This design was run with a modified .lib file in place of the original IHP SG13G2 PDK's. Gate delays, capacitances and power were changed (see the excerpt below), so these are not the results of the original IHP SG13G2. The PDK's .lef, .gds and wire RC files are unchanged.

File: src/rtl/clk_cfg_seq.sv
// -----------------------------------------------------------------------------
// clk_cfg_seq
//
// Glitch-safe configuration sequencer for the clock/reset manager selects.
// A request (cfg_req held until cfg_ack) is handled in three settle windows:
//   SET_P : system clock parked on ROSC 8MHz (sel_mux0 = 0)
//   SET_A : new mux1/mux2/rosc/divider selects applied while parked
//   SET_R : sel_mux0 restored to the requested value, then cfg_ack pulses
// Each window lasts SETTLE_CYC clk cycles, so the latency from req to ack is
// always 3*SETTLE_CYC cycles, even when the request matches the current setup.
//
// Optional fail-safe (compile macro CLK_CFG_SEQ_FAILSAFE_EN):
//   xclk_fail while running from xclk (sel_mux1 = 1) forces sel_mux0/sel_mux1
//   to 0 (ROSC 8MHz), sets the sticky fail_flag and aborts any sequence with
//   cfg_ack + cfg_err. While fail_flag is set, requests for xclk are rejected.
//   Without the macro, xclk_fail/fail_clr are ignored and fail_flag/cfg_err
//   never assert.
//
// Parameters
//   SETTLE_CYC   clk cycles per settle window (>= 2)
// Ports
//   clk, rst_n                    always-on clock, async active-low reset
//   cfg_req                       level request, held until cfg_ack
//   cfg_sel_mux0/1/2, cfg_sel_rosc, cfg_clk_div   requested configuration
//   xclk_fail, fail_clr           external clock failure / flag clear
//   sel_mux0/1/2, sel_rosc, clk_div   registered selects to the clock manager
//   busy, cfg_ack, cfg_err, fail_flag  status (all registered)
// -----------------------------------------------------------------------------
module clk_cfg_seq #(
    parameter int SETTLE_CYC = 16
) (
    input  logic       clk,
    input  logic       rst_n,
    input  logic       cfg_req,
    input  logic       cfg_sel_mux0,
    input  logic       cfg_sel_mux1,
    input  logic       cfg_sel_mux2,
    input  logic [1:0] cfg_sel_rosc,
    input  logic [1:0] cfg_clk_div,
    input  logic       xclk_fail,
    input  logic       fail_clr,
    output logic       sel_mux0,
    output logic       sel_mux1,
    output logic       sel_mux2,
    output logic [1:0] sel_rosc,
    output logic [1:0] clk_div,
    output logic       busy,
    output logic       cfg_ack,
    output logic       cfg_err,
    output logic       fail_flag
);

    localparam int              CW       = $clog2(SETTLE_CYC);
    localparam logic [CW-1:0]   CNT_LOAD = CW'(SETTLE_CYC - 1);

    typedef enum logic [1:0] {IDLE, SET_P, SET_A, SET_R} state_t;

    state_t        state_q, state_d;
    logic [CW-1:0] cnt_q, cnt_d;

    // Shadow copy of the request, frozen for the whole sequence
    logic       sh_mux0_q, sh_mux0_d;
    logic       sh_mux1_q, sh_mux1_d;
    logic       sh_mux2_q, sh_mux2_d;
    logic [1:0] sh_rosc_q, sh_rosc_d;
    logic [1:0] sh_div_q,  sh_div_d;

    logic       sel_mux0_q, sel_mux0_d;
    logic       sel_mux1_q, sel_mux1_d;
    logic       sel_mux2_q, sel_mux2_d;
    logic [1:0] sel_rosc_q, sel_rosc_d;
    logic [1:0] clk_div_q,  clk_div_d;
    logic       busy_q, busy_d;
    logic       ack_q, ack_d;
    logic       err_q, err_d;
    logic       flag_q, flag_d;

    logic       fail_evt;     // failure while running from xclk
    logic       fail_clr_en;
    logic       req_reject;   // xclk request refused while fail_flag is set

`ifdef CLK_CFG_SEQ_FAILSAFE_EN
    assign fail_evt    = xclk_fail & sel_mux1_q;
    assign fail_clr_en = fail_clr;
    assign req_reject  = flag_q & cfg_sel_mux1;
`else
    assign fail_evt    = 1'b0;
    assign fail_clr_en = 1'b0;
    assign req_reject  = 1'b0;
    logic unused_failsafe_in;
    assign unused_failsafe_in = ^{xclk_fail, fail_clr};
`endif

    wire cnt_done = (cnt_q == '0);

    // State register
    always_ff @(posedge clk or negedge rst_n) begin
        if (!rst_n) begin
            state_q    <= IDLE;
            cnt_q      <= '0;
            sh_mux0_q  <= 1'b0;
            sh_mux1_q  <= 1'b0;
            sh_mux2_q  <= 1'b0;
            sh_rosc_q  <= '0;
            sh_div_q   <= '0;
            sel_mux0_q <= 1'b0;
            sel_mux1_q <= 1'b0;
            sel_mux2_q <= 1'b0;
            sel_rosc_q <= '0;
            clk_div_q  <= '0;
            busy_q     <= 1'b0;
            ack_q      <= 1'b0;
            err_q      <= 1'b0;
            flag_q     <= 1'b0;
        end else begin
            state_q    <= state_d;
            cnt_q      <= cnt_d;
            sh_mux0_q  <= sh_mux0_d;
            sh_mux1_q  <= sh_mux1_d;
            sh_mux2_q  <= sh_mux2_d;
            sh_rosc_q  <= sh_rosc_d;
            sh_div_q   <= sh_div_d;
            sel_mux0_q <= sel_mux0_d;
            sel_mux1_q <= sel_mux1_d;
            sel_mux2_q <= sel_mux2_d;
            sel_rosc_q <= sel_rosc_d;
            clk_div_q  <= clk_div_d;
            busy_q     <= busy_d;
            ack_q      <= ack_d;
            err_q      <= err_d;
            flag_q     <= flag_d;
        end
    end

    // Next-state logic: settle counter reloads on every state entry
    always_comb begin
        state_d = state_q;
        cnt_d   = cnt_q;
        if (fail_evt) begin
            state_d = IDLE;
            cnt_d   = CNT_LOAD;
        end else begin
            case (state_q)
                IDLE: begin
                    if (cfg_req && !req_reject) begin
                        state_d = SET_P;
                        cnt_d   = CNT_LOAD;
                    end
                end
                SET_P: begin
                    if (cnt_done) begin
                        state_d = SET_A;
                        cnt_d   = CNT_LOAD;
                    end else begin
                        cnt_d = cnt_q - 1'b1;
                    end
                end
                SET_A: begin
                    if (cnt_done) begin
                        state_d = SET_R;
                        cnt_d   = CNT_LOAD;
                    end else begin
                        cnt_d = cnt_q - 1'b1;
                    end
                end
                SET_R: begin
                    if (cnt_done) begin
                        state_d = IDLE;
                    end else begin
                        cnt_d = cnt_q - 1'b1;
                    end
                end
                default: state_d = IDLE;
            endcase
        end
    end

    // Output / datapath logic
    always_comb begin
        sh_mux0_d  = sh_mux0_q;
        sh_mux1_d  = sh_mux1_q;
        sh_mux2_d  = sh_mux2_q;
        sh_rosc_d  = sh_rosc_q;
        sh_div_d   = sh_div_q;
        sel_mux0_d = sel_mux0_q;
        sel_mux1_d = sel_mux1_q;
        sel_mux2_d = sel_mux2_q;
        sel_rosc_d = sel_rosc_q;
        clk_div_d  = clk_div_q;
        busy_d     = busy_q;
        ack_d      = 1'b0;
        err_d      = 1'b0;
        // A failure in the same cycle as a clear keeps the flag set
        flag_d     = fail_evt ? 1'b1 : (fail_clr_en ? 1'b0 : flag_q);

        if (fail_evt) begin
            // Drop straight to ROSC 8MHz; other selects are left as they are
            sel_mux0_d = 1'b0;
            sel_mux1_d = 1'b0;
            busy_d     = 1'b0;
            if (busy_q) begin
                ack_d = 1'b1;
                err_d = 1'b1;
            end
        end else begin
            case (state_q)
                IDLE: begin
                    if (cfg_req) begin
                        if (req_reject) begin
                            ack_d = 1'b1;
                            err_d = 1'b1;
                        end else begin
                            sh_mux0_d  = cfg_sel_mux0;
                            sh_mux1_d  = cfg_sel_mux1;
                            sh_mux2_d  = cfg_sel_mux2;
                            sh_rosc_d  = cfg_sel_rosc;
                            sh_div_d   = cfg_clk_div;
                            sel_mux0_d = 1'b0;
                            busy_d     = 1'b1;
                        end
                    end
                end
                SET_P: begin
                    if (cnt_done) begin
                        sel_mux1_d = sh_mux1_q;
                        sel_mux2_d = sh_mux2_q;
                        sel_rosc_d = sh_rosc_q;
                        clk_div_d  = sh_div_q;
                    end
                end
                SET_A: begin
                    if (cnt_done) sel_mux0_d = sh_mux0_q;
                end
                SET_R: begin
                    if (cnt_done) begin
                        ack_d  = 1'b1;
                        busy_d = 1'b0;
                    end
                end
                default: ;
            endcase
        end
    end

    assign sel_mux0  = sel_mux0_q;
    assign sel_mux1  = sel_mux1_q;
    assign sel_mux2  = sel_mux2_q;
    assign sel_rosc  = sel_rosc_q;
    assign clk_div   = clk_div_q;
    assign busy      = busy_q;
    assign cfg_ack   = ack_q;
    assign cfg_err   = err_q;
    assign fail_flag = flag_q;

endmodule

File: config.mk
export PLATFORM = ihp-sg13g2
export DESIGN_NAME = clk_cfg_seq
export DESIGN_NICKNAME = d
export VERILOG_FILES = /design/src/rtl/clk_cfg_seq.sv
export SDC_FILE = /design/constraint.sdc
export NUM_CORES = 1
export LEC_CHECK = 0
export BUFFER_PORTS_ARGS = -buffer_cell sg13g2_buf_1
export CAP_MARGIN = 30
export CORE_MARGIN = 25
export CORE_UTILIZATION = 40
export CTS_CLUSTER_DIAMETER = 100
export DETAILED_ROUTE_END_ITERATION = 16
export LIB_FILES = /design/modified/sg13g2_stdcell_typ_1p20V_25C.lib
export PLACE_DENSITY = 0.65
export SYNTH_ARGS = -nofsm -noshare
export SYNTH_HDL_FRONTEND = slang
export SYNTH_SLANG_ARGS = --single-unit
File: constraint.sdc
create_clock -name clk -period 0.99 [get_ports clk]
set_input_delay 0 -clock clk [delete_from_list [all_inputs] [get_ports clk]]
set_output_delay 0 -clock clk [all_outputs]
set_load 0.01 [all_outputs]
File: ihp-sg13g2_excerpts/config.mk
# Some lines of ihp-sg13g2/config.mk
# A value set with ?= is a default, which the design's own settings replace.
export DONT_USE_CELLS += \
sg13g2_lgcp_1 \
sg13g2_sighold \
sg13g2_slgcp_1 \
sg13g2_dfrbp_2
export IO_PLACER_V ?= Metal2
export IO_PLACER_H ?= Metal3
export MIN_ROUTING_LAYER    ?= Metal2
export MAX_ROUTING_LAYER    ?= Metal5
File: ihp-sg13g2_excerpts/tech.lef
# Some lines of ihp-sg13g2/lef/sg13g2_tech.lef
LAYER Metal2
  TYPE ROUTING ;
  DIRECTION VERTICAL ;
  PITCH 0.48 ;
  WIDTH 0.20 ;
END Metal2
LAYER Metal3
  TYPE ROUTING ;
  DIRECTION HORIZONTAL ;
  PITCH 0.42 ;
  WIDTH 0.20 ;
END Metal3
LAYER Metal4
  TYPE ROUTING ;
  DIRECTION VERTICAL ;
  PITCH 0.48 ;
  WIDTH 0.20 ;
END Metal4
LAYER Metal5
  TYPE ROUTING ;
  DIRECTION HORIZONTAL ;
  PITCH 0.42 ;
  WIDTH 0.20 ;
END Metal5
# Some lines of ihp-sg13g2/lef/sg13g2_stdcell.lef
SITE CoreSite
  CLASS CORE ;
  SIZE 0.48 BY 3.78 ;
END CoreSite
File: ihp-sg13g2_excerpts/setRC.tcl
# Some lines of ihp-sg13g2/setRC.tcl
# Resistance in kohm and capacitance in pF, per um of wire. Final timing uses extracted values instead.
set_layer_rc -layer Metal2 -resistance 2.53519E-03 -capacitance 1.69121E-04
set_layer_rc -layer Metal3 -resistance 1.54329E-03 -capacitance 1.82832E-04
set_layer_rc -layer Metal4 -resistance 6.31424E-04 -capacitance 1.66454E-04
set_layer_rc -layer Metal5 -resistance 6.84051E-04 -capacitance 8.57431E-05
set_wire_rc -signal -resistance 2.07259E-03 -capacitance 1.73072E-04
set_wire_rc -clock -resistance 2.48603E-03 -capacitance 1.44812E-04
File: ihp-sg13g2_excerpts/modified/cells.lib
/* modified .lib (not the original values) */
/* An excerpt, not the whole library; the values are the modified ones that the flow read. It holds,
   for a selection of cell families, the type with the most instances after synthesis (run 1). Some
   cells of the worst setup path after synthesis (run 1) are included. Delay tables are given for
   some arcs of that path, cut to the rows and columns near its slews and loads. Of an arc's
   conditions, only those that set its delay on the path are kept. The other tables are samples, cut
   to their first index points. Other cells, attributes and tables are omitted. */
/* /design/modified/sg13g2_stdcell_typ_1p20V_25C.lib (modified) */
library (sg13g2_stdcell_typ_1p20V_25C) {
  delay_model : table_lookup;
  capacitive_load_unit (1,pf);
  leakage_power_unit : "1pW";
  time_unit : "1ns";
  voltage_unit : "1V";
  input_threshold_pct_fall : 50;
  input_threshold_pct_rise : 50;
  nom_voltage : 1.2;
  output_threshold_pct_fall : 50;
  output_threshold_pct_rise : 50;
  slew_lower_threshold_pct_fall : 20;
  slew_lower_threshold_pct_rise : 20;
  slew_upper_threshold_pct_fall : 80;
  slew_upper_threshold_pct_rise : 80;
  power_lut_template (POWER_7x7ds1) {
    variable_1 : input_transition_time;
    variable_2 : total_output_net_capacitance;
  }
  lu_table_template (TIMING_DELAY_7x7ds1) {
    variable_1 : input_net_transition;
    variable_2 : total_output_net_capacitance;
  }
  power_lut_template (passive_POWER_7x1ds1) {
    variable_1 : input_transition_time;
  }
  cell (sg13g2_a221oi_1) {
    area : 14.5152;
    cell_leakage_power : 309.398;
    pin (Y) {
      direction : "output";
      function : "!((A1*A2)+(B1*B2)+C1)";
      timing () {
        related_pin : "A1";
        timing_sense : negative_unate;
        timing_type : combinational;
        cell_rise (TIMING_DELAY_7x7ds1) {
          index_1 ("0.0186, 0.0966");
          index_2 ("0.001, 0.0234, 0.039");
          values ( \
            "0.0918394, 0.264321, 0.382632", \
            "0.116218, 0.290508, 0.409113" \
          );
        }
      }
    }
    pin (A1) {
      direction : "input";
      capacitance : 0.00329287;
      rise_capacitance : 0.00326479;
      fall_capacitance : 0.00332095;
    }
    pin (A2) {
      direction : "input";
      capacitance : 0.00333274;
      rise_capacitance : 0.00338634;
      fall_capacitance : 0.00327915;
    }
    pin (B1) {
      direction : "input";
      capacitance : 0.00324623;
      rise_capacitance : 0.00323699;
      fall_capacitance : 0.00325546;
    }
    pin (B2) {
      direction : "input";
      capacitance : 0.00335285;
      rise_capacitance : 0.00342463;
      fall_capacitance : 0.00328109;
    }
    pin (C1) {
      direction : "input";
      capacitance : 0.00317005;
      rise_capacitance : 0.00325604;
      fall_capacitance : 0.00308406;
    }
  }
  cell (sg13g2_buf_1) {
    area : 7.2576;
    cell_leakage_power : 116.936;
    pin (X) {
      direction : "output";
      function : "A";
    }
    pin (A) {
      direction : "input";
      capacitance : 0.00285187;
      rise_capacitance : 0.00288884;
      fall_capacitance : 0.0028149;
    }
  }
  cell (sg13g2_buf_4) {
    area : 14.5152;
    pin (X) {
      direction : "output";
      function : "A";
      timing () {
        related_pin : "A";
        timing_sense : positive_unate;
        timing_type : combinational;
        cell_fall (TIMING_DELAY_7x7ds1) {
          index_1 ("0.0186, 0.0966");
          index_2 ("0.001, 0.0936, 0.156");
          values ( \
            "0.0624446, 0.126646, 0.162059", \
            "0.0998451, 0.165055, 0.200625" \
          );
        }
      }
    }
    pin (A) {
      direction : "input";
      capacitance : 0.00466471;
      rise_capacitance : 0.00486259;
      fall_capacitance : 0.00446684;
    }
  }
  cell (sg13g2_dfrbpq_1) {
    area : 48.9888;
    cell_leakage_power : 500.306;
    pin (Q) {
      direction : "output";
      function : "IQ";
      timing () {
        related_pin : "CLK";
        timing_sense : non_unate;
        timing_type : rising_edge;
        cell_fall (TIMING_DELAY_7x7ds1) {
          index_1 ("0.0186, 0.0966, 0.174");
          index_2 ("0.0234, 0.039");
          values ( \
            "0.196571, 0.229107", \
            "0.232042, 0.264707", \
            "0.255781, 0.28841" \
          );
        }
      }
    }
    pin (CLK) {
      direction : "input";
      capacitance : 0.00329592;
      rise_capacitance : 0.00353353;
      fall_capacitance : 0.00301871;
      internal_power () {
        rise_power (passive_POWER_7x1ds1) {
          index_1 ("0.0186, 0.0966, 0.174");
          values ( \
            "0.0134771, 0.0130058, 0.013038" \
          );
        }
      }
    }
    pin (D) {
      direction : "input";
      capacitance : 0.00168935;
      rise_capacitance : 0.00167734;
      fall_capacitance : 0.00170137;
    }
    pin (RESET_B) {
      direction : "input";
      capacitance : 0.00605313;
      rise_capacitance : 0.00606494;
      fall_capacitance : 0.00604327;
    }
    ff (IQ,IQN) {
      clear : "RESET_B'";
      clocked_on : "CLK";
      next_state : "D";
    }
  }
  cell (sg13g2_inv_1) {
    area : 5.4432;
    cell_leakage_power : 62.3732;
    pin (Y) {
      direction : "output";
      function : "!(A)";
      timing () {
        related_pin : "A";
        timing_sense : negative_unate;
        timing_type : combinational;
        cell_rise (TIMING_DELAY_7x7ds1) {
          index_1 ("0.0186, 0.0966, 0.174");
          index_2 ("0.001, 0.0234");
          values ( \
            "0.0213873, 0.0882928", \
            "0.0414267, 0.132474", \
            "0.0514377, 0.167471" \
          );
        }
      }
    }
    pin (A) {
      direction : "input";
      capacitance : 0.00381371;
      rise_capacitance : 0.00388254;
      fall_capacitance : 0.00374489;
    }
  }
  cell (sg13g2_mux2_1) {
    area : 18.144;
    cell_leakage_power : 315.314;
    pin (X) {
      direction : "output";
      function : "(!S*A0)+(S*A1)";
      timing () {
        related_pin : "S";
        timing_sense : negative_unate;
        timing_type : combinational;
        when : "(A0 * !A1)";
        cell_rise (TIMING_DELAY_7x7ds1) {
          index_1 ("0.0186, 0.0966, 0.174");
          index_2 ("0.001, 0.0234");
          values ( \
            "0.0889827, 0.142299", \
            "0.114625, 0.168021", \
            "0.130571, 0.183948" \
          );
        }
      }
      internal_power () {
        related_pin : "S";
        rise_power (POWER_7x7ds1) {
          index_1 ("0.0186, 0.0966");
          index_2 ("0.001, 0.0234, 0.039");
          values ( \
            "0.00626297, 0.00652559, 0.00654456", \
            "0.00619995, 0.00644924, 0.00648954" \
          );
        }
      }
    }
    pin (A0) {
      direction : "input";
      capacitance : 0.00389277;
      rise_capacitance : 0.00395221;
      fall_capacitance : 0.00383331;
    }
    pin (A1) {
      direction : "input";
      capacitance : 0.00403845;
      rise_capacitance : 0.00409766;
      fall_capacitance : 0.00397925;
    }
    pin (S) {
      direction : "input";
      capacitance : 0.00707043;
      rise_capacitance : 0.00713523;
      fall_capacitance : 0.00700564;
    }
  }
  cell (sg13g2_nand3_1) {
    area : 9.072;
    cell_leakage_power : 105.494;
    pin (Y) {
      direction : "output";
      function : "!(A*B*C)";
      timing () {
        related_pin : "C";
        timing_sense : negative_unate;
        timing_type : combinational;
        cell_fall (TIMING_DELAY_7x7ds1) {
          index_1 ("0.0966, 0.174");
          index_2 ("0.001, 0.0234, 0.039");
          values ( \
            "0.0770904, 0.2081, 0.294988", \
            "0.0928968, 0.23267, 0.320703" \
          );
        }
      }
      internal_power () {
        related_pin : "C";
        rise_power (POWER_7x7ds1) {
          index_1 ("0.0186, 0.0966, 0.174");
          index_2 ("0.001, 0.0234, 0.039");
          values ( \
            "0.00183941, 0.00184873, 0.00181775", \
            "0.00167336, 0.00176529, 0.00176075", \
            "0.0017202, 0.00172117, 0.00174603" \
          );
        }
      }
    }
    pin (A) {
      direction : "input";
      capacitance : 0.00345572;
      rise_capacitance : 0.00349889;
      fall_capacitance : 0.00341256;
    }
    pin (B) {
      direction : "input";
      capacitance : 0.00361139;
      rise_capacitance : 0.00373789;
      fall_capacitance : 0.00348488;
    }
    pin (C) {
      direction : "input";
      capacitance : 0.003575;
      rise_capacitance : 0.0037203;
      fall_capacitance : 0.00342971;
    }
  }
  cell (sg13g2_nor3_1) {
    area : 9.072;
    cell_leakage_power : 179.709;
    pin (Y) {
      direction : "output";
      function : "!(A+B+C)";
    }
    pin (A) {
      direction : "input";
      capacitance : 0.00313142;
      rise_capacitance : 0.00308894;
      fall_capacitance : 0.00317389;
    }
    pin (B) {
      direction : "input";
      capacitance : 0.00314315;
      rise_capacitance : 0.00313316;
      fall_capacitance : 0.00315316;
    }
    pin (C) {
      direction : "input";
      capacitance : 0.00301471;
      rise_capacitance : 0.00309523;
      fall_capacitance : 0.00293419;
    }
  }
  cell (sg13g2_nor4_2) {
    area : 21.7728;
    pin (Y) {
      direction : "output";
      function : "!(A+B+C+D)";
      timing () {
        related_pin : "B";
        timing_sense : negative_unate;
        timing_type : combinational;
        cell_rise (TIMING_DELAY_7x7ds1) {
          index_1 ("0.0186, 0.0966");
          index_2 ("0.001, 0.0468");
          values ( \
            "0.0744814, 0.266846", \
            "0.0922404, 0.285536" \
          );
        }
      }
    }
    pin (A) {
      direction : "input";
      capacitance : 0.00598924;
      rise_capacitance : 0.00592004;
      fall_capacitance : 0.00605842;
    }
    pin (B) {
      direction : "input";
      capacitance : 0.00594585;
      rise_capacitance : 0.0059278;
      fall_capacitance : 0.00596388;
    }
    pin (C) {
      direction : "input";
      capacitance : 0.00589894;
      rise_capacitance : 0.00592816;
      fall_capacitance : 0.00586973;
    }
    pin (D) {
      direction : "input";
      capacitance : 0.00575533;
      rise_capacitance : 0.00594743;
      fall_capacitance : 0.00556323;
    }
  }
  cell (sg13g2_o21ai_1) {
    area : 9.072;
    cell_leakage_power : 149.435;
    pin (Y) {
      direction : "output";
      function : "!((A1+A2)*B1)";
      timing () {
        related_pin : "A1";
        timing_sense : negative_unate;
        timing_type : combinational;
        cell_rise (TIMING_DELAY_7x7ds1) {
          index_1 ("0.0186, 0.0966");
          index_2 ("0.001, 0.0234, 0.039");
          values ( \
            "0.046789, 0.156539, 0.231689", \
            "0.0667438, 0.179222, 0.25457" \
          );
        }
      }
    }
    pin (A1) {
      direction : "input";
      capacitance : 0.00323669;
      rise_capacitance : 0.00332561;
      fall_capacitance : 0.00314776;
    }
    pin (A2) {
      direction : "input";
      capacitance : 0.00320698;
      rise_capacitance : 0.00338644;
      fall_capacitance : 0.00302751;
    }
    pin (B1) {
      direction : "input";
      capacitance : 0.00308124;
      rise_capacitance : 0.00316764;
      fall_capacitance : 0.00299485;
    }
  }
  cell (sg13g2_or4_1) {
    area : 14.5152;
    cell_leakage_power : 174.994;
    pin (X) {
      direction : "output";
      function : "(A+B+C+D)";
      timing () {
        related_pin : "A";
        timing_sense : positive_unate;
        timing_type : combinational;
        cell_rise (TIMING_DELAY_7x7ds1) {
          index_1 ("0.0186, 0.0966");
          index_2 ("0.001, 0.0234, 0.039");
          values ( \
            "0.063497, 0.12896, 0.170493", \
            "0.103992, 0.169311, 0.210859" \
          );
        }
      }
    }
    pin (A) {
      direction : "input";
      capacitance : 0.00284664;
      rise_capacitance : 0.00286112;
      fall_capacitance : 0.00283215;
    }
    pin (B) {
      direction : "input";
      capacitance : 0.00274687;
      rise_capacitance : 0.00278548;
      fall_capacitance : 0.00270827;
    }
    pin (C) {
      direction : "input";
      capacitance : 0.00271083;
      rise_capacitance : 0.00276691;
      fall_capacitance : 0.00265476;
    }
    pin (D) {
      direction : "input";
      capacitance : 0.00262052;
      rise_capacitance : 0.00273523;
      fall_capacitance : 0.00250581;
    }
  }
  cell (sg13g2_tielo) {
    area : 7.2576;
    cell_leakage_power : 59.5834;
    pin (L_LO) {
      direction : "output";
      function : "0";
    }
  }
  cell (sg13g2_xor2_1) {
    area : 14.5152;
    cell_leakage_power : 262.44;
    pin (X) {
      direction : "output";
      function : "(A^B)";
      timing () {
        related_pin : "A";
        timing_sense : non_unate;
        timing_type : combinational;
        cell_rise (TIMING_DELAY_7x7ds1) {
          index_1 ("0.0186, 0.0966, 0.174");
          index_2 ("0.001, 0.0234, 0.039");
          values ( \
            "0.0546154, 0.17732, 0.261361", \
            "0.0812258, 0.208103, 0.292417", \
            "0.0975105, 0.234016, 0.319036" \
          );
        }
      }
    }
    pin (A) {
      direction : "input";
      capacitance : 0.00833064;
      rise_capacitance : 0.00842979;
      fall_capacitance : 0.00823148;
    }
    pin (B) {
      direction : "input";
      capacitance : 0.00744663;
      rise_capacitance : 0.00756432;
      fall_capacitance : 0.00732895;
    }
  }
}
# results with the modified .lib
# Yosys cells after proc, flatten, opt, wreduce, memory -nomap -nowiden
# Index checks and enable logic that the tools add are counted.
# totals
ff_bits	22
word_cells	51
# op_classes
n_addsub	1
n_eq_ne	8
muxes	17
reduce_logical	11
# op_table
op	n
4-bit 2-to-1 mux	3
4-bit one-hot mux with 3 select lines	1
2-bit inequality test, second input constant	5
2-bit 2-to-1 mux	4
2-bit one-hot mux with 4 select lines	1
1-bit 2-to-1 mux	6
2-bit AND reduction	3
3-bit AND reduction	2
2-bit == test, second input constant	2
4-bit zero test	1
1-bit one-hot mux with 2 select lines	2
4-bit AND reduction	1
2-bit nonzero test	2
4-bit by 1-bit subtractor with 4-bit output, second input constant	1
2-bit by 1-bit == test with 1-bit output, second input constant	1
2-bit zero test	1
2-bit OR reduction	1

# Logic depth before layout (Yosys ltp)
# Gate-level depths: netlist (run 1).
# logic_depth
depth_word	3
mapped_depth	4
ltp_nobuf	3

# Worst setup path before layout (run 1)
# Ideal clock, no wire load.
# synth_timing
kind	reg2reg
start	reg cnt_q[0]
end	reg clk_div_q[0] (netlist: clk_div[0])
arrival_time_ps	661
slack_ps	220
stages_incl_launch_ff	5
path_buffers	1
period_less_slack_ps	770
path_cell_list	dfrbpq_1 nor4_2 nand3_1 buf_4 mux2_1
# synth_via
elab_chain_cells	2
# synth_rtl
element	line	source
start: declaration	59	logic [CW-1:0] cnt_q, cnt_d;
start signal: assignment	117	cnt_q <= cnt_d;
4-bit zero test	94	wire cnt_done = (cnt_q == '0);
2-bit AND reduction (no source line)	-	
end signal: assignment	127	clk_div_q <= clk_div_d;
end: declaration	72	logic [1:0] clk_div_q, clk_div_d;
# No other way between the ends.
# A chain may end at the register's enable or synchronous reset.

# Worst setup path in the final report (run 1)
# layout_timing
start	reg cnt_q[0]
end	reg sel_mux2_q (netlist: sel_mux2)
# layout_via
elab_chain_cells	2
# layout_rtl
element	line	source
4-bit zero test	94	
2-bit AND reduction (no source line)	-	
end signal: assignment	125	sel_mux2_q <= sel_mux2_d;
end: declaration	70	logic sel_mux2_q, sel_mux2_d;
# No other way between the ends.

# Cells and area after synthesis (run 1), for the excerpt's cell types
# synth_cell_usage
lib_cell	n	area_um2
dfrbpq_1	22	1077.8
mux2_1	13	235.9
nand3_1	7	63.5
nor3_1	4	36.3
o21ai_1	4	36.3
inv_1	3	16.3
a221oi_1	2	29.0
xor2_1	2	29.0
buf_1	2	14.5
nor4_2	1	21.8
buf_4	1	14.5
or4_1	1	14.5
tielo	1	7.3
types not in the excerpt (11)	16	143.3
all cells	79	1740.0

# Cell delays on the worst setup path before layout (run 1)
# Ideal clock, no wire load.
# synth_path_start
kind	reg2reg
launch_clk_at_ns	0.0000
# synth_path_arcs
lib_cell	pins	edges	input_slew_ns	fanout	load_cap_pF	arc_delay_ns
dfrbpq_1	CLK to Q	rise to fall	0.0000	6	0.0265	0.1946
nor4_2	B to Y	fall to rise	0.0827	4	0.0141	0.1442
nand3_1	C to Y	rise to fall	0.1271	1	0.0045	0.1041
buf_4	A to X	fall to fall	0.0738	6	0.0420	0.1176
mux2_1	S to X	fall to rise	0.0476	1	0.0017	0.1001
# synth_path_end
arrival_time_ns	0.6607
required_time_ns	0.8806
slack_ns	0.2199

# results with the modified .lib
==> results of run 1 <==
-- logic make-up after synthesis --
| family | share of synthesized area, % |
|---|---|
| and+or+nand+nor | 13.76 |
| muxes | 13.56 |
| xor gates and xnor gates | 2.503 |
| buffers and inverters | 3.545 |
| AOI/OAI and AO/OA | 4.275 |
| DFF | 61.94 |
| other | 0.4171 |
-- layout make-up --
| class | count | area [um2] | area share (%) |
|---|---|---|---|
| Clock buffer | 7 | 63.50 | 3.054 |
| Inverter | 4 | 23.59 | 1.134 |
| Multi-Input combinational cell | 48 | 593.3 | 28.53 |
| Sequential cell | 22 | 1078 | 51.83 |
| Tie cell | 2 | 14.52 | 0.6981 |
| Timing Repair Buffer | 33 | 306.6 | 14.75 |
-- through the flow --
step                power, mW  hold slack (ps)  area [um2]  util (%)  std cells
finish                  3.358            31.41        2079     49.57        116
global route            3.524            30.19        2079     49.57        116
CTS                     3.373            24.05        2079     49.57        116
detailed placement      3.076            171.6        1901     45.33        102
global placement        3.053            168.9        1901     45.33        102
floorplan               2.849            91.19        1747         -         80
-- cells in the final DEF, fill, tap and decap left out, types with 2 or more instances in the layout --
cell type      synthesis  final
buf_1                  2     24
dfrbpq_1              22     22
mux2_1                13     13
buf_2                  1      9
nand3_1                7      7
dlygate4sd3_1          0      7
nor3_1                 4      4
nor2_1                 4      4
o21ai_1                4      4
inv_1                  3      3
nand2_1                3      3
xor2_1                 2      2
a221oi_1               2      2
tielo                  1      2
-- registers in the layout, summed over array words and instances (netlist names) --
signal,count
busy,1
cfg_ack,1
clk_div,2
cnt_q,4
sel_mux0,1
sel_mux1,1
sel_mux2,1
sel_rosc,2
sh_div_q,2
sh_mux0_q,1
sh_mux1_q,1
sh_mux2_q,1
sh_rosc_q,2
state_q,2
-- worst register-to-register path, stage delays in order, from the launching register on --
cell	delay [ps]
dfrbpq_1	240
nor4_2	130
nand3_1	100
buf_2	160
mux2_1	120
-- power by group --
group	internal (mW)	switching, mW	total, mW
Sequential	2.14	0.235	2.38
Combinational	0.316	0.358	0.674
Clock	0.0936	0.212	0.306
Total	2.55	0.805	3.36
-- routing by layer --
layer / vias up / track usage [%] / routed length [um]
Metal1: 365 / - / -
Metal2: 283 / 8.631 / 1757
Metal3: 2 / 4.307 / 1120
Metal4: 0 / 0 / 9
Metal5: - / 0 / 0
-- final timing paths --
check                                              from                      end  slack, ps
worst max-delay path               cnt_q[0]$_DFFE_PN0P_     sel_mux2$_DFFE_PN0P_        140
worst max register to register     cnt_q[0]$_DFFE_PN0P_     sel_mux2$_DFFE_PN0P_        140
worst min-delay path                            cfg_req     cnt_q[3]$_DFFE_PN0P_         30
max in group asynchronous                         rst_n        cfg_ack$_DFF_PN0_        550
worst min register to register  sel_rosc[1]$_DFFE_PN0P_  sel_rosc[1]$_DFFE_PN0P_        290
min in group asynchronous                         rst_n     sel_mux2$_DFFE_PN0P_        120
==> run summary, run 1 <==
Crit path buffers/inverters -> 1
Cts hold-fix bufs -> 7
Most common flop cell mapped by yosys -> dfrbpq_1
Post-Route Skew -> 8.528 ps
Final setup violation count -> 0
Synthesis warning total -> 1
Grt total ovfl -> 0
TritonCTS Buffers -> 5
Nets@finish -> 128
Yosys cell types -> 24
Resized Gates After CTS -> 0
Top cells by count, synth -> dfrbpq_1 (22), mux2_1 (13), nand3_1 (7)
Slowest CP cell -> dfrbpq_1
Class of the worst hold path -> in2reg
CTS root buf -> buf_2
Seq cells post-synth -> 22
Die Height -> 116.0 um
Post-DP HPWL -> 2178 um
Largest net degree at the start of global routing -> 9
Critical path class -> reg2reg
Period utilization -> 86.29%
Initial antenna violation count -> 0
Yosys top cell by area -> dfrbpq_1
Final critical delay including setup and external delays -> 854.2 ps
Fmax -> 1171 MHz
Post-CTS setup buffer count -> 0
Worst-case clock buffer depth -> 2
Max Fanout on Critical Path -> 6
Number of port buffers -> 18
Slew @ Worst Pin -> 251.1 ps
Final GP Congestion -> 0.4745
Hold Crit Depth -> 3
CTS Sinks -> 22
Crit path DAT -> 960 ps
Boundary Pins -> 23
Routed WL -> 2887 um
Pre-antenna DRT Iters -> 3
Pwr per Cell Area -> 1615 nW/um2
Core footprint -> 4195 um2
Post-Syn Area per Cell -> 22.03 um2
H-Tree Depth -> 2
Max VDD drop -> 0.007928 V
Pre-CTS setup slack -> 158.6 ps
Most frequent cell after synthesis -> dfrbpq_1
Layout cell share with drive strength beyond 1 -> 10.34%
Critical path required time -> 1100 ps
Seq/Total Area, Yosys -> 61.94%
Final hold viol count -> 0
Fill cells -> 246
Row Count -> 17
Cell Area, Synth -> 1740 um2
Routed len/inst -> 24.89 um
Max_slew headroom -> 89.99%
# diodes -> 0
Remaining antenna violation count -> 0
Area contributors post-synth -> dfrbpq_1 (62%), mux2_1 (14%), nand3_1 (3.6%), nor3_1 (2.1%), o21ai_1 (2.1%)
Vias in the first global route -> 715
Static Leak -> 148.7 nW
Vias -> 650
Gate count after technology mapping -> 79
Clk slew on worst S/H paths -> 80 ps
Startpoint Class -> flip-flop
Area grow syn2layout -> 19.50%
CP cell instances -> nor4_2, nand3_1, buf_2, mux2_1
Status -> complete, no violations
DRT iter0 DRCs -> 58
Pins over their fanout limit -> 0
Unrepaired setup endpoints after global routing -> no
CTS tree -> built
Critical Path End Type -> flip-flop
Die area -> 13450 um2
Via density per instance -> 5.603
Global Route Usage Sum -> 3.106%
Critical Path Stages -> 4
Max Cap Violations -> 0
Reg2Reg Depth -> 4
Area share of the largest cell type after synthesis -> 61.94%
Largest stage delay, worst path -> 240 ps
Final worst slack -> 135.8 ps
Starting Density -> 41.48%
Top delay family on crit path -> flip-flops
# Taps -> 0
Max Slew Vio Count -> 0
Worst-Skew Late Latency -> 210 ps
Setup_tns -> 0 ps
# DRC -> 0
First-pass GRT wire length -> 4514 um
Chip width -> 116.0 um
No activity file was read; power rests on OpenSTA's default activity.
==> run 2, diff against run 1 <==
ABC_AREA = 1   (was unset)
GPL_TIMING_DRIVEN = 0   (was unset)
# results with the modified .lib
==> run summary, run 2 <==
Status -> complete, no violations
Core footprint -> 4257 um2 (+1.5%)
Final critical delay including setup and external delays -> 894.2 ps (+39.98 ps)
Post-Route Skew -> 8.741 ps (+0.2129 ps)
Hold Crit Depth -> 4 (+1)
Most flops, register -> cnt_q
Commonest non-fill, non-tap cell in the layout -> nor2_1
Max Fanout on Critical Path -> 8 (+2)
Critical Path End Type -> flip-flop
H-Tree Depth -> 2 (unchanged)
Fmax -> 1118 MHz (-4.5%)
Final worst slack -> 95.78 ps (-39.98 ps)
Slowest CP cell -> dfrbpq_2
Yosys top cell by area -> dfrbpq_1
Worst-case clock buffer depth -> 2 (unchanged)
Sequential cell area -> 1081 um2 (+0.34%)
Final hold viol count -> 0 (unchanged)
Vias -> 722 (+11%)
Cell count after placement -> 126 (+24%)
Max Cap Violations -> 0 (unchanged)
Setup_tns -> 0 ps (unchanged)
Via density per instance -> 5.157 (-8.0%)
Total power -> 3.313 mW (-1.3%)
# Taps -> 0 (unchanged)
Largest net degree at the start of global routing -> 9 (unchanged)
Vias in the first global route -> 781 (+9.2%)
Pwr per Cell Area -> 1541 nW/um2 (-4.6%)
Post-Syn Area per Cell -> 17.47 um2 (-21%)
# DRC -> 0 (unchanged)
Crit path buffers/inverters -> 3 (+2)
Starting Density -> 42.28% (+0.81 points)
Most common flop cell mapped by yosys -> dfrbpq_1
Row Count -> 17 (unchanged)
Pins over their fanout limit -> 0 (unchanged)
Final GP Congestion -> 0.4865 (+2.5%)
Reg-to-Reg Start -> state_q[1]$_DFFE_PN0P_
Seq/Total Area, Yosys -> 59.88% (-2.1 points)
CTS root buf -> buf_2
Min-Delay Endpoint -> cnt_q[3]$_DFFE_PN0P_
Area contributors post-synth -> dfrbpq_1 (60%), nor2_1 (10%), mux2_1 (6.0%), o21ai_1 (4.5%), inv_1 (3.6%)
Most used cell, CP -> o21ai_1
Clk slew on worst S/H paths -> 80 ps (about the same)
Global Route Usage Sum -> 3.190% (+0.084 points)
Synthesis warning total -> 1 (unchanged)
Most frequent cell after synthesis -> nor2_1
Die Height -> 117.1 um (+0.97%)
Area occupied by multi-input gates -> 613.3 um2 (+3.4%)
Static Leak -> 148.0 nW (-0.48%)
Boundary Pins -> 23 (unchanged)
Worst-Skew Late Latency -> 210 ps (about the same)
Slew @ Worst Pin -> 259.3 ps (+8.224 ps)
First-pass GRT wire length -> 4730 um (+4.8%)
Max Slew Vio Count -> 0 (unchanged)
Largest stage delay, worst path -> 230 ps (about the same)
Unrepaired setup endpoints after global routing -> no
Final non-filler cell total -> 140 (+21%)
Number of port buffers -> 18 (unchanged)
Chip width -> 117.1 um (+0.97%)
Hold path startpoint -> cfg_req
Routed WL -> 2924 um (+1.3%)
# diodes -> 0 (unchanged)
Fin Hold WS -> 6.162 ps (-25.24 ps)
TritonCTS Buffers -> 5 (unchanged)
Critical path class -> reg2reg
Cell Area, Synth -> 1800 um2 (+3.4%)
Commonest non-fill, non-tap cells in the layout -> nor2_1 (26), buf_1 (23), dfrbpq_1 (20), inv_1 (12), o21ai_1 (9)
CTS tree -> built
Gate count after technology mapping -> 103 (+30%)
Crit Reg-Reg Endpoint -> state_q[0]$_DFFE_PN0P_
CTS Sinks -> 22 (unchanged)
CP cell instances -> nor2_2, nand2_2, buf_4, buf_2, o21ai_1, inv_1, o21ai_1
Worst R2R Setup Slack -> 100 ps (-40 ps)
Post-CTS setup buffer count -> 0 (unchanged)
DRT iter0 DRCs -> 43 (-26%)
Area share of the largest cell type after synthesis -> 59.88% (-2.1 points)
Critical path required time -> 1100 ps (about the same)
Layout cell share with drive strength beyond 1 -> 15.00% (+4.7 points)
Pre-antenna DRT Iters -> 4 (+1)
Max reg flops -> 4 (unchanged)
Die area -> 13710 um2 (+1.9%)
Grt total ovfl -> 0 (unchanged)
Startpoint Class -> flip-flop
Yosys cell types -> 19 (-21%)
Post-DP HPWL -> 2272 um (+4.3%)
Routed len/inst -> 20.89 um (-16%)
Reg2Reg Depth -> 7 (+3)
Period utilization -> 90.32% (+4.0 points)
Max_slew headroom -> 89.66% (-0.33 points)
Final setup violation count -> 0 (unchanged)
Top cells by count, synth -> nor2_1 (26), dfrbpq_1 (22), inv_1 (12), o21ai_1 (9), mux2_1 (6)
Seq cells post-synth -> 22 (unchanged)
Remaining antenna violation count -> 0 (unchanged)
Top delay family on crit path -> buffers and inverters
Crit path DAT -> 1000 ps (+40 ps)
Fill cells -> 258 (+4.9%)
Nets@finish -> 152 (+19%)
Initial antenna violation count -> 0 (unchanged)
Class of the worst hold path -> in2reg
Area grow syn2layout -> 19.46% (about the same)
Max VDD drop -> 0.006683 V (-16%)
Pre-CTS setup slack -> 5.091 ps (-153.5 ps)
-- run 2: changes by cell type after synthesis, moves of 4 or more --
cell,previous run,this run
nand3_1,7,2
mux2_1,13,6
nor2_1,4,26
nor2_2,0,4
inv_1,3,12
o21ai_1,4,9
-- run 2: cell families after synthesis --
family	Yosys count	share of synthesized area, %
buf+inv	16	5.645
other cells	1	0.4032
compound gates	11	5.544
simple gates	47	22.48
mux	6	6.048
flops	22	59.88
-- run 2: area by class of cell --
type | count | area share, %
plain buffers | 3 | 1.350
clock buffers | 7 | 2.954
inverters | 13 | 3.376
multi-input cells | 64 | 28.52
flip-flops and latches | 22 | 50.30
tie cells | 2 | 0.6751
repair buffers | 29 | 12.83
-- run 2: what timing repair did --
item                                    in CTS  in global routing
resized for setup                            1                  2
endpoints found under the hold margin        7                  0
hold buffers                                 7                  0
endpoints found under the setup margin       7                  4
-- run 2: report_power, final --
group / switching (mW) / internal (mW)
Sequential: 0.197 / 2.14
Clock: 0.204 / 0.0935
Combinational: 0.380 / 0.299
Total: 0.781 / 2.53
-- run 2: stage by stage --
step / util (%) / instance area [um2]
after detailed placement: 46.21 / 1967
after global placement: 45.52 / 1938
after floorplan: - / 1807
after global routing: 50.51 / 2150
final: 50.51 / 2150
after CTS: 50.43 / 2146
-- run 2: worst reg2reg max path: cells and delay by family (launching register included) --
kind | cells | stage delay [ps]
AOI/OAI and AO/OA | 2 | 80
buffers and inverters | 3 | 290
DFF | 1 | 230
and+or+nand+nor | 2 | 190
-- run 2: worst max path at each step --
stage                           startpoint                      end  slack (ps)  depth (start not counted)
floorplan           state_q[1]$_DFFE_PN0P_   state_q[0]$_DFFE_PN0P_         290                          6
global placement                     rst_n     cnt_q[2]$_DFFE_PN0P_         180                          1
detailed placement  state_q[1]$_DFFE_PN0P_  sh_div_q[0]$_DFFE_PN0P_           5                          5
CTS                 state_q[1]$_DFFE_PN0P_  sh_div_q[0]$_DFFE_PN0P_          60                          5
global route        state_q[1]$_DFFE_PN0P_   state_q[0]$_DFFE_PN0P_          10                          7
finish              state_q[1]$_DFFE_PN0P_   state_q[0]$_DFFE_PN0P_         100                          7
-- run 2: per-layer routing --
metal / routed length (um) / up-vias / track usage [%]
Metal5: 0 / - / 0
Metal4: 3 / 0 / 0
Metal3: 1282 / 2 / 4.714
Metal2: 1637 / 306 / 8.494
Metal1: - / 414 / -
==> run 3, diff against run 2 <==
ABC_AREA = unset   (was 1)
BUFFER_PORTS_ARGS = unset   (was -buffer_cell sg13g2_buf_1)
DONT_BUFFER_PORTS = 1   (was unset)
PLACE_DENSITY = 0.59   (was 0.65)
# results with the modified .lib
==> run summary, run 3 (synthesized netlist as in run 1, its figures left out) <==
Crit path buffers/inverters -> 3 (unchanged)
Static Leak -> 156.4 nW (+5.7%)
Startpoint Class -> flip-flop
Fin util -> 47.66% (-2.8 points)
Max Fanout on Critical Path -> 8 (unchanged)
Largest stage delay, worst path -> 200 ps (-30 ps)
Max Slew Vio Count -> 0 (unchanged)
Routed wl Metal4 -> 30 um (+900%)
# Taps -> 0 (unchanged)
Vias in the first global route -> 697 (-11%)
Global Route Usage Sum -> 3.269% (+0.079 points)
Largest net degree at the start of global routing -> 23 (+14)
CTS tree -> built
TritonCTS Buffers -> 5 (unchanged)
Post-DP HPWL -> 2087 um (-8.2%)
Final GP Congestion -> 0.4819 (-0.95%)
Grt total ovfl -> 0 (unchanged)
Critical path required time -> 1100 ps (about the same)
Critical path class -> reg2reg
Critical Path End Type -> flip-flop
Commonest non-fill, non-tap cell in the layout -> dfrbpq_1
Hold path startpoint -> cfg_req
Boundary Pins -> 23 (unchanged)
Clk slew on worst S/H paths -> 70 ps (about the same)
First-pass GRT wire length -> 4730 um (unchanged)
Status -> complete, no violations
Initial antenna violation count -> 0 (unchanged)
Max reg flops -> 4 (unchanged)
Reg2Reg Depth -> 6 (-1)
Final critical delay including setup and external delays -> 915.3 ps (+21.05 ps)
Period utilization -> 92.45% (+2.1 points)
Max Cap Violations -> 0 (unchanged)
Fin Hold WS -> 20.06 ps (+13.90 ps)
Min-Delay Endpoint -> sh_div_q[1]$_DFFE_PN0P_
CTS root buf -> buf_2
Crit Reg-Reg Endpoint -> sh_mux1_q$_DFFE_PN0P_
CP cell instances -> buf_2, nor2_2, nand2_1, buf_2, buf_4, mux2_1
Slew @ Worst Pin -> 299.1 ps (+39.81 ps)
Core footprint -> 4195 um2 (-1.4%)
Area grow syn2layout -> 14.91%
CTS Sinks -> 22 (unchanged)
Die area -> 13450 um2 (-1.9%)
Crit path DAT -> 1020 ps (+20 ps)
Worst R2R Setup Slack -> 70 ps (-20 ps)
Most flops, register -> cnt_q
Pre-antenna DRT Iters -> 3 (-1)
Vias -> 642 (-11%)
Slowest CP cell -> dfrbpq_1
Reg-to-Reg Start -> state_q[1]$_DFFE_PN0P_
Nets@finish -> 112 (-26%)
Worst-case clock buffer depth -> 2 (unchanged)
Max VDD drop -> 0.005654 V (-15%)
Pins over their fanout limit -> 0 (unchanged)
Number of port buffers -> 0 (-18)
Metal3 WL -> 1274 um (-0.62%)
DRT iter0 DRCs -> 32 (-26%)
# diodes -> 0 (unchanged)
Cell count after placement -> 82 (-35%)
Final setup violation count -> 0 (unchanged)
Wl on Metal2 -> 1781 um (+8.8%)
Most used cell, CP -> buf_2
Row Count -> 17 (unchanged)
Starting Density -> 41.48% (-0.81 points)
# DRC -> 0 (unchanged)
Routed WL -> 3086 um (+5.5%)
Final hold viol count -> 0 (unchanged)
Top delay family on crit path -> buffers and inverters
Unrepaired setup endpoints after global routing -> no
Chip width -> 116.0 um (-0.96%)
Remaining antenna violation count -> 0 (unchanged)
Fmax -> 1093 MHz (-2.3%)
Layout cell share with drive strength beyond 1 -> 16.00% (+1.0 points)
H-Tree Depth -> 2 (unchanged)
Commonest non-fill, non-tap cells in the layout -> dfrbpq_1 (22), mux2_1 (13), buf_2 (10), dlygate4sd3_1 (8), nand3_1 (7)
Max_slew headroom -> 88.07% (-1.6 points)
Via density per instance -> 6.420 (+24%)
Class of the worst hold path -> in2reg
Pwr per Cell Area -> 1673 nW/um2 (+8.6%)
Final non-filler cell total -> 100 (-29%)
Routed len/inst -> 30.86 um (+48%)
Hold Crit Depth -> 3 (-1)
Post-CTS setup buffer count -> 0 (unchanged)
Post-Route Skew -> 5.375 ps (-3.366 ps)
Die Height -> 116.0 um (-0.96%)
Worst-Skew Late Latency -> 210 ps (about the same)
run 3: cell types whose count changed in the layout (fill, tap and decap cells not counted), sizes merged, moves of 3 or more:
| cell | delta |
|---|---|
| buf | -17 |
| o21ai | -5 |
| nor2 | -26 |
| mux2 | +7 |
| inv | -9 |
| nand3 | +5 |
| nor2b | -3 |
run 3: worst reg2reg max path: stages (launching register included):
cell	delay [ps]
dfrbpq_1	200
buf_2	150
nor2_2	50
nand2_1	40
buf_2	90
buf_4	140
mux2_1	140
run 3: what timing repair did:
item,in CTS,in global routing
resized for setup,2,4
setup endpoints to repair,8,14
endpoints found under the hold margin,34,0
cloned,0,0
pin swaps,0,0
hold buffers,9,0
run 3: how the worst max path moves through the flow:
stage	startpoint	to	cells after the start
3_3_place_gp	cnt_q[0]$_DFFE_PN0P_	clk_div[0]$_DFFE_PN0P_	4
5_1_grt	cnt_q[0]$_DFFE_PN0P_	sel_rosc[1]$_DFFE_PN0P_	4
6_report	state_q[1]$_DFFE_PN0P_	sh_mux1_q$_DFFE_PN0P_	6
3_5_place_dp	state_q[1]$_DFFE_PN0P_	sh_mux1_q$_DFFE_PN0P_	6
4_1_cts	state_q[1]$_DFFE_PN0P_	sh_div_q[0]$_DFFE_PN0P_	6
2_1_floorplan	cnt_q[0]$_DFFE_PN0P_	clk_div[0]$_DFFE_PN0P_	4
run 3: power by group:
group          switching, mW  internal, mW
logic                  0.313         0.296
clock network          0.209        0.0935
registers              0.287          2.15
total                  0.809          2.54
run 3: routing by layer:
| metal | share of wire (%) | GRT usage (%) | vias to the layer above |
|---|---|---|---|
| Metal5 | 0 | 0 | - |
| Metal4 | 0.97 | 0 | 0 |
| Metal3 | 41 | 4.933 | 8 |
| Metal2 | 58 | 8.563 | 302 |
| Metal1 | - | - | 332 |
run 3: through the flow:
step | instance area (um2) | setup slack [ps] | setup TNS, ps | total power, mW
5_1_grt | 1999 | 13.05 | 0 | 3.497
3_3_place_gp | 1747 | 120.6 | 0 | 2.982
4_1_cts | 1976 | 14.51 | 0 | 3.342
6_report | 1999 | 74.73 | 0 | 3.344
2_1_floorplan | 1747 | 219.9 | 0 | 2.849
3_5_place_dp | 1762 | -132.2 | -953.8 | 3.019
run 3: final cells by class:
type,count,area (um2)
tie,2,14.52
inverter,4,23.59
buffer,4,38.10
fill,238,2195
clock buffer,7,63.50
timing repair buffer,13,185.1
multi-input combinational,48,596.9
sequential,22,1078
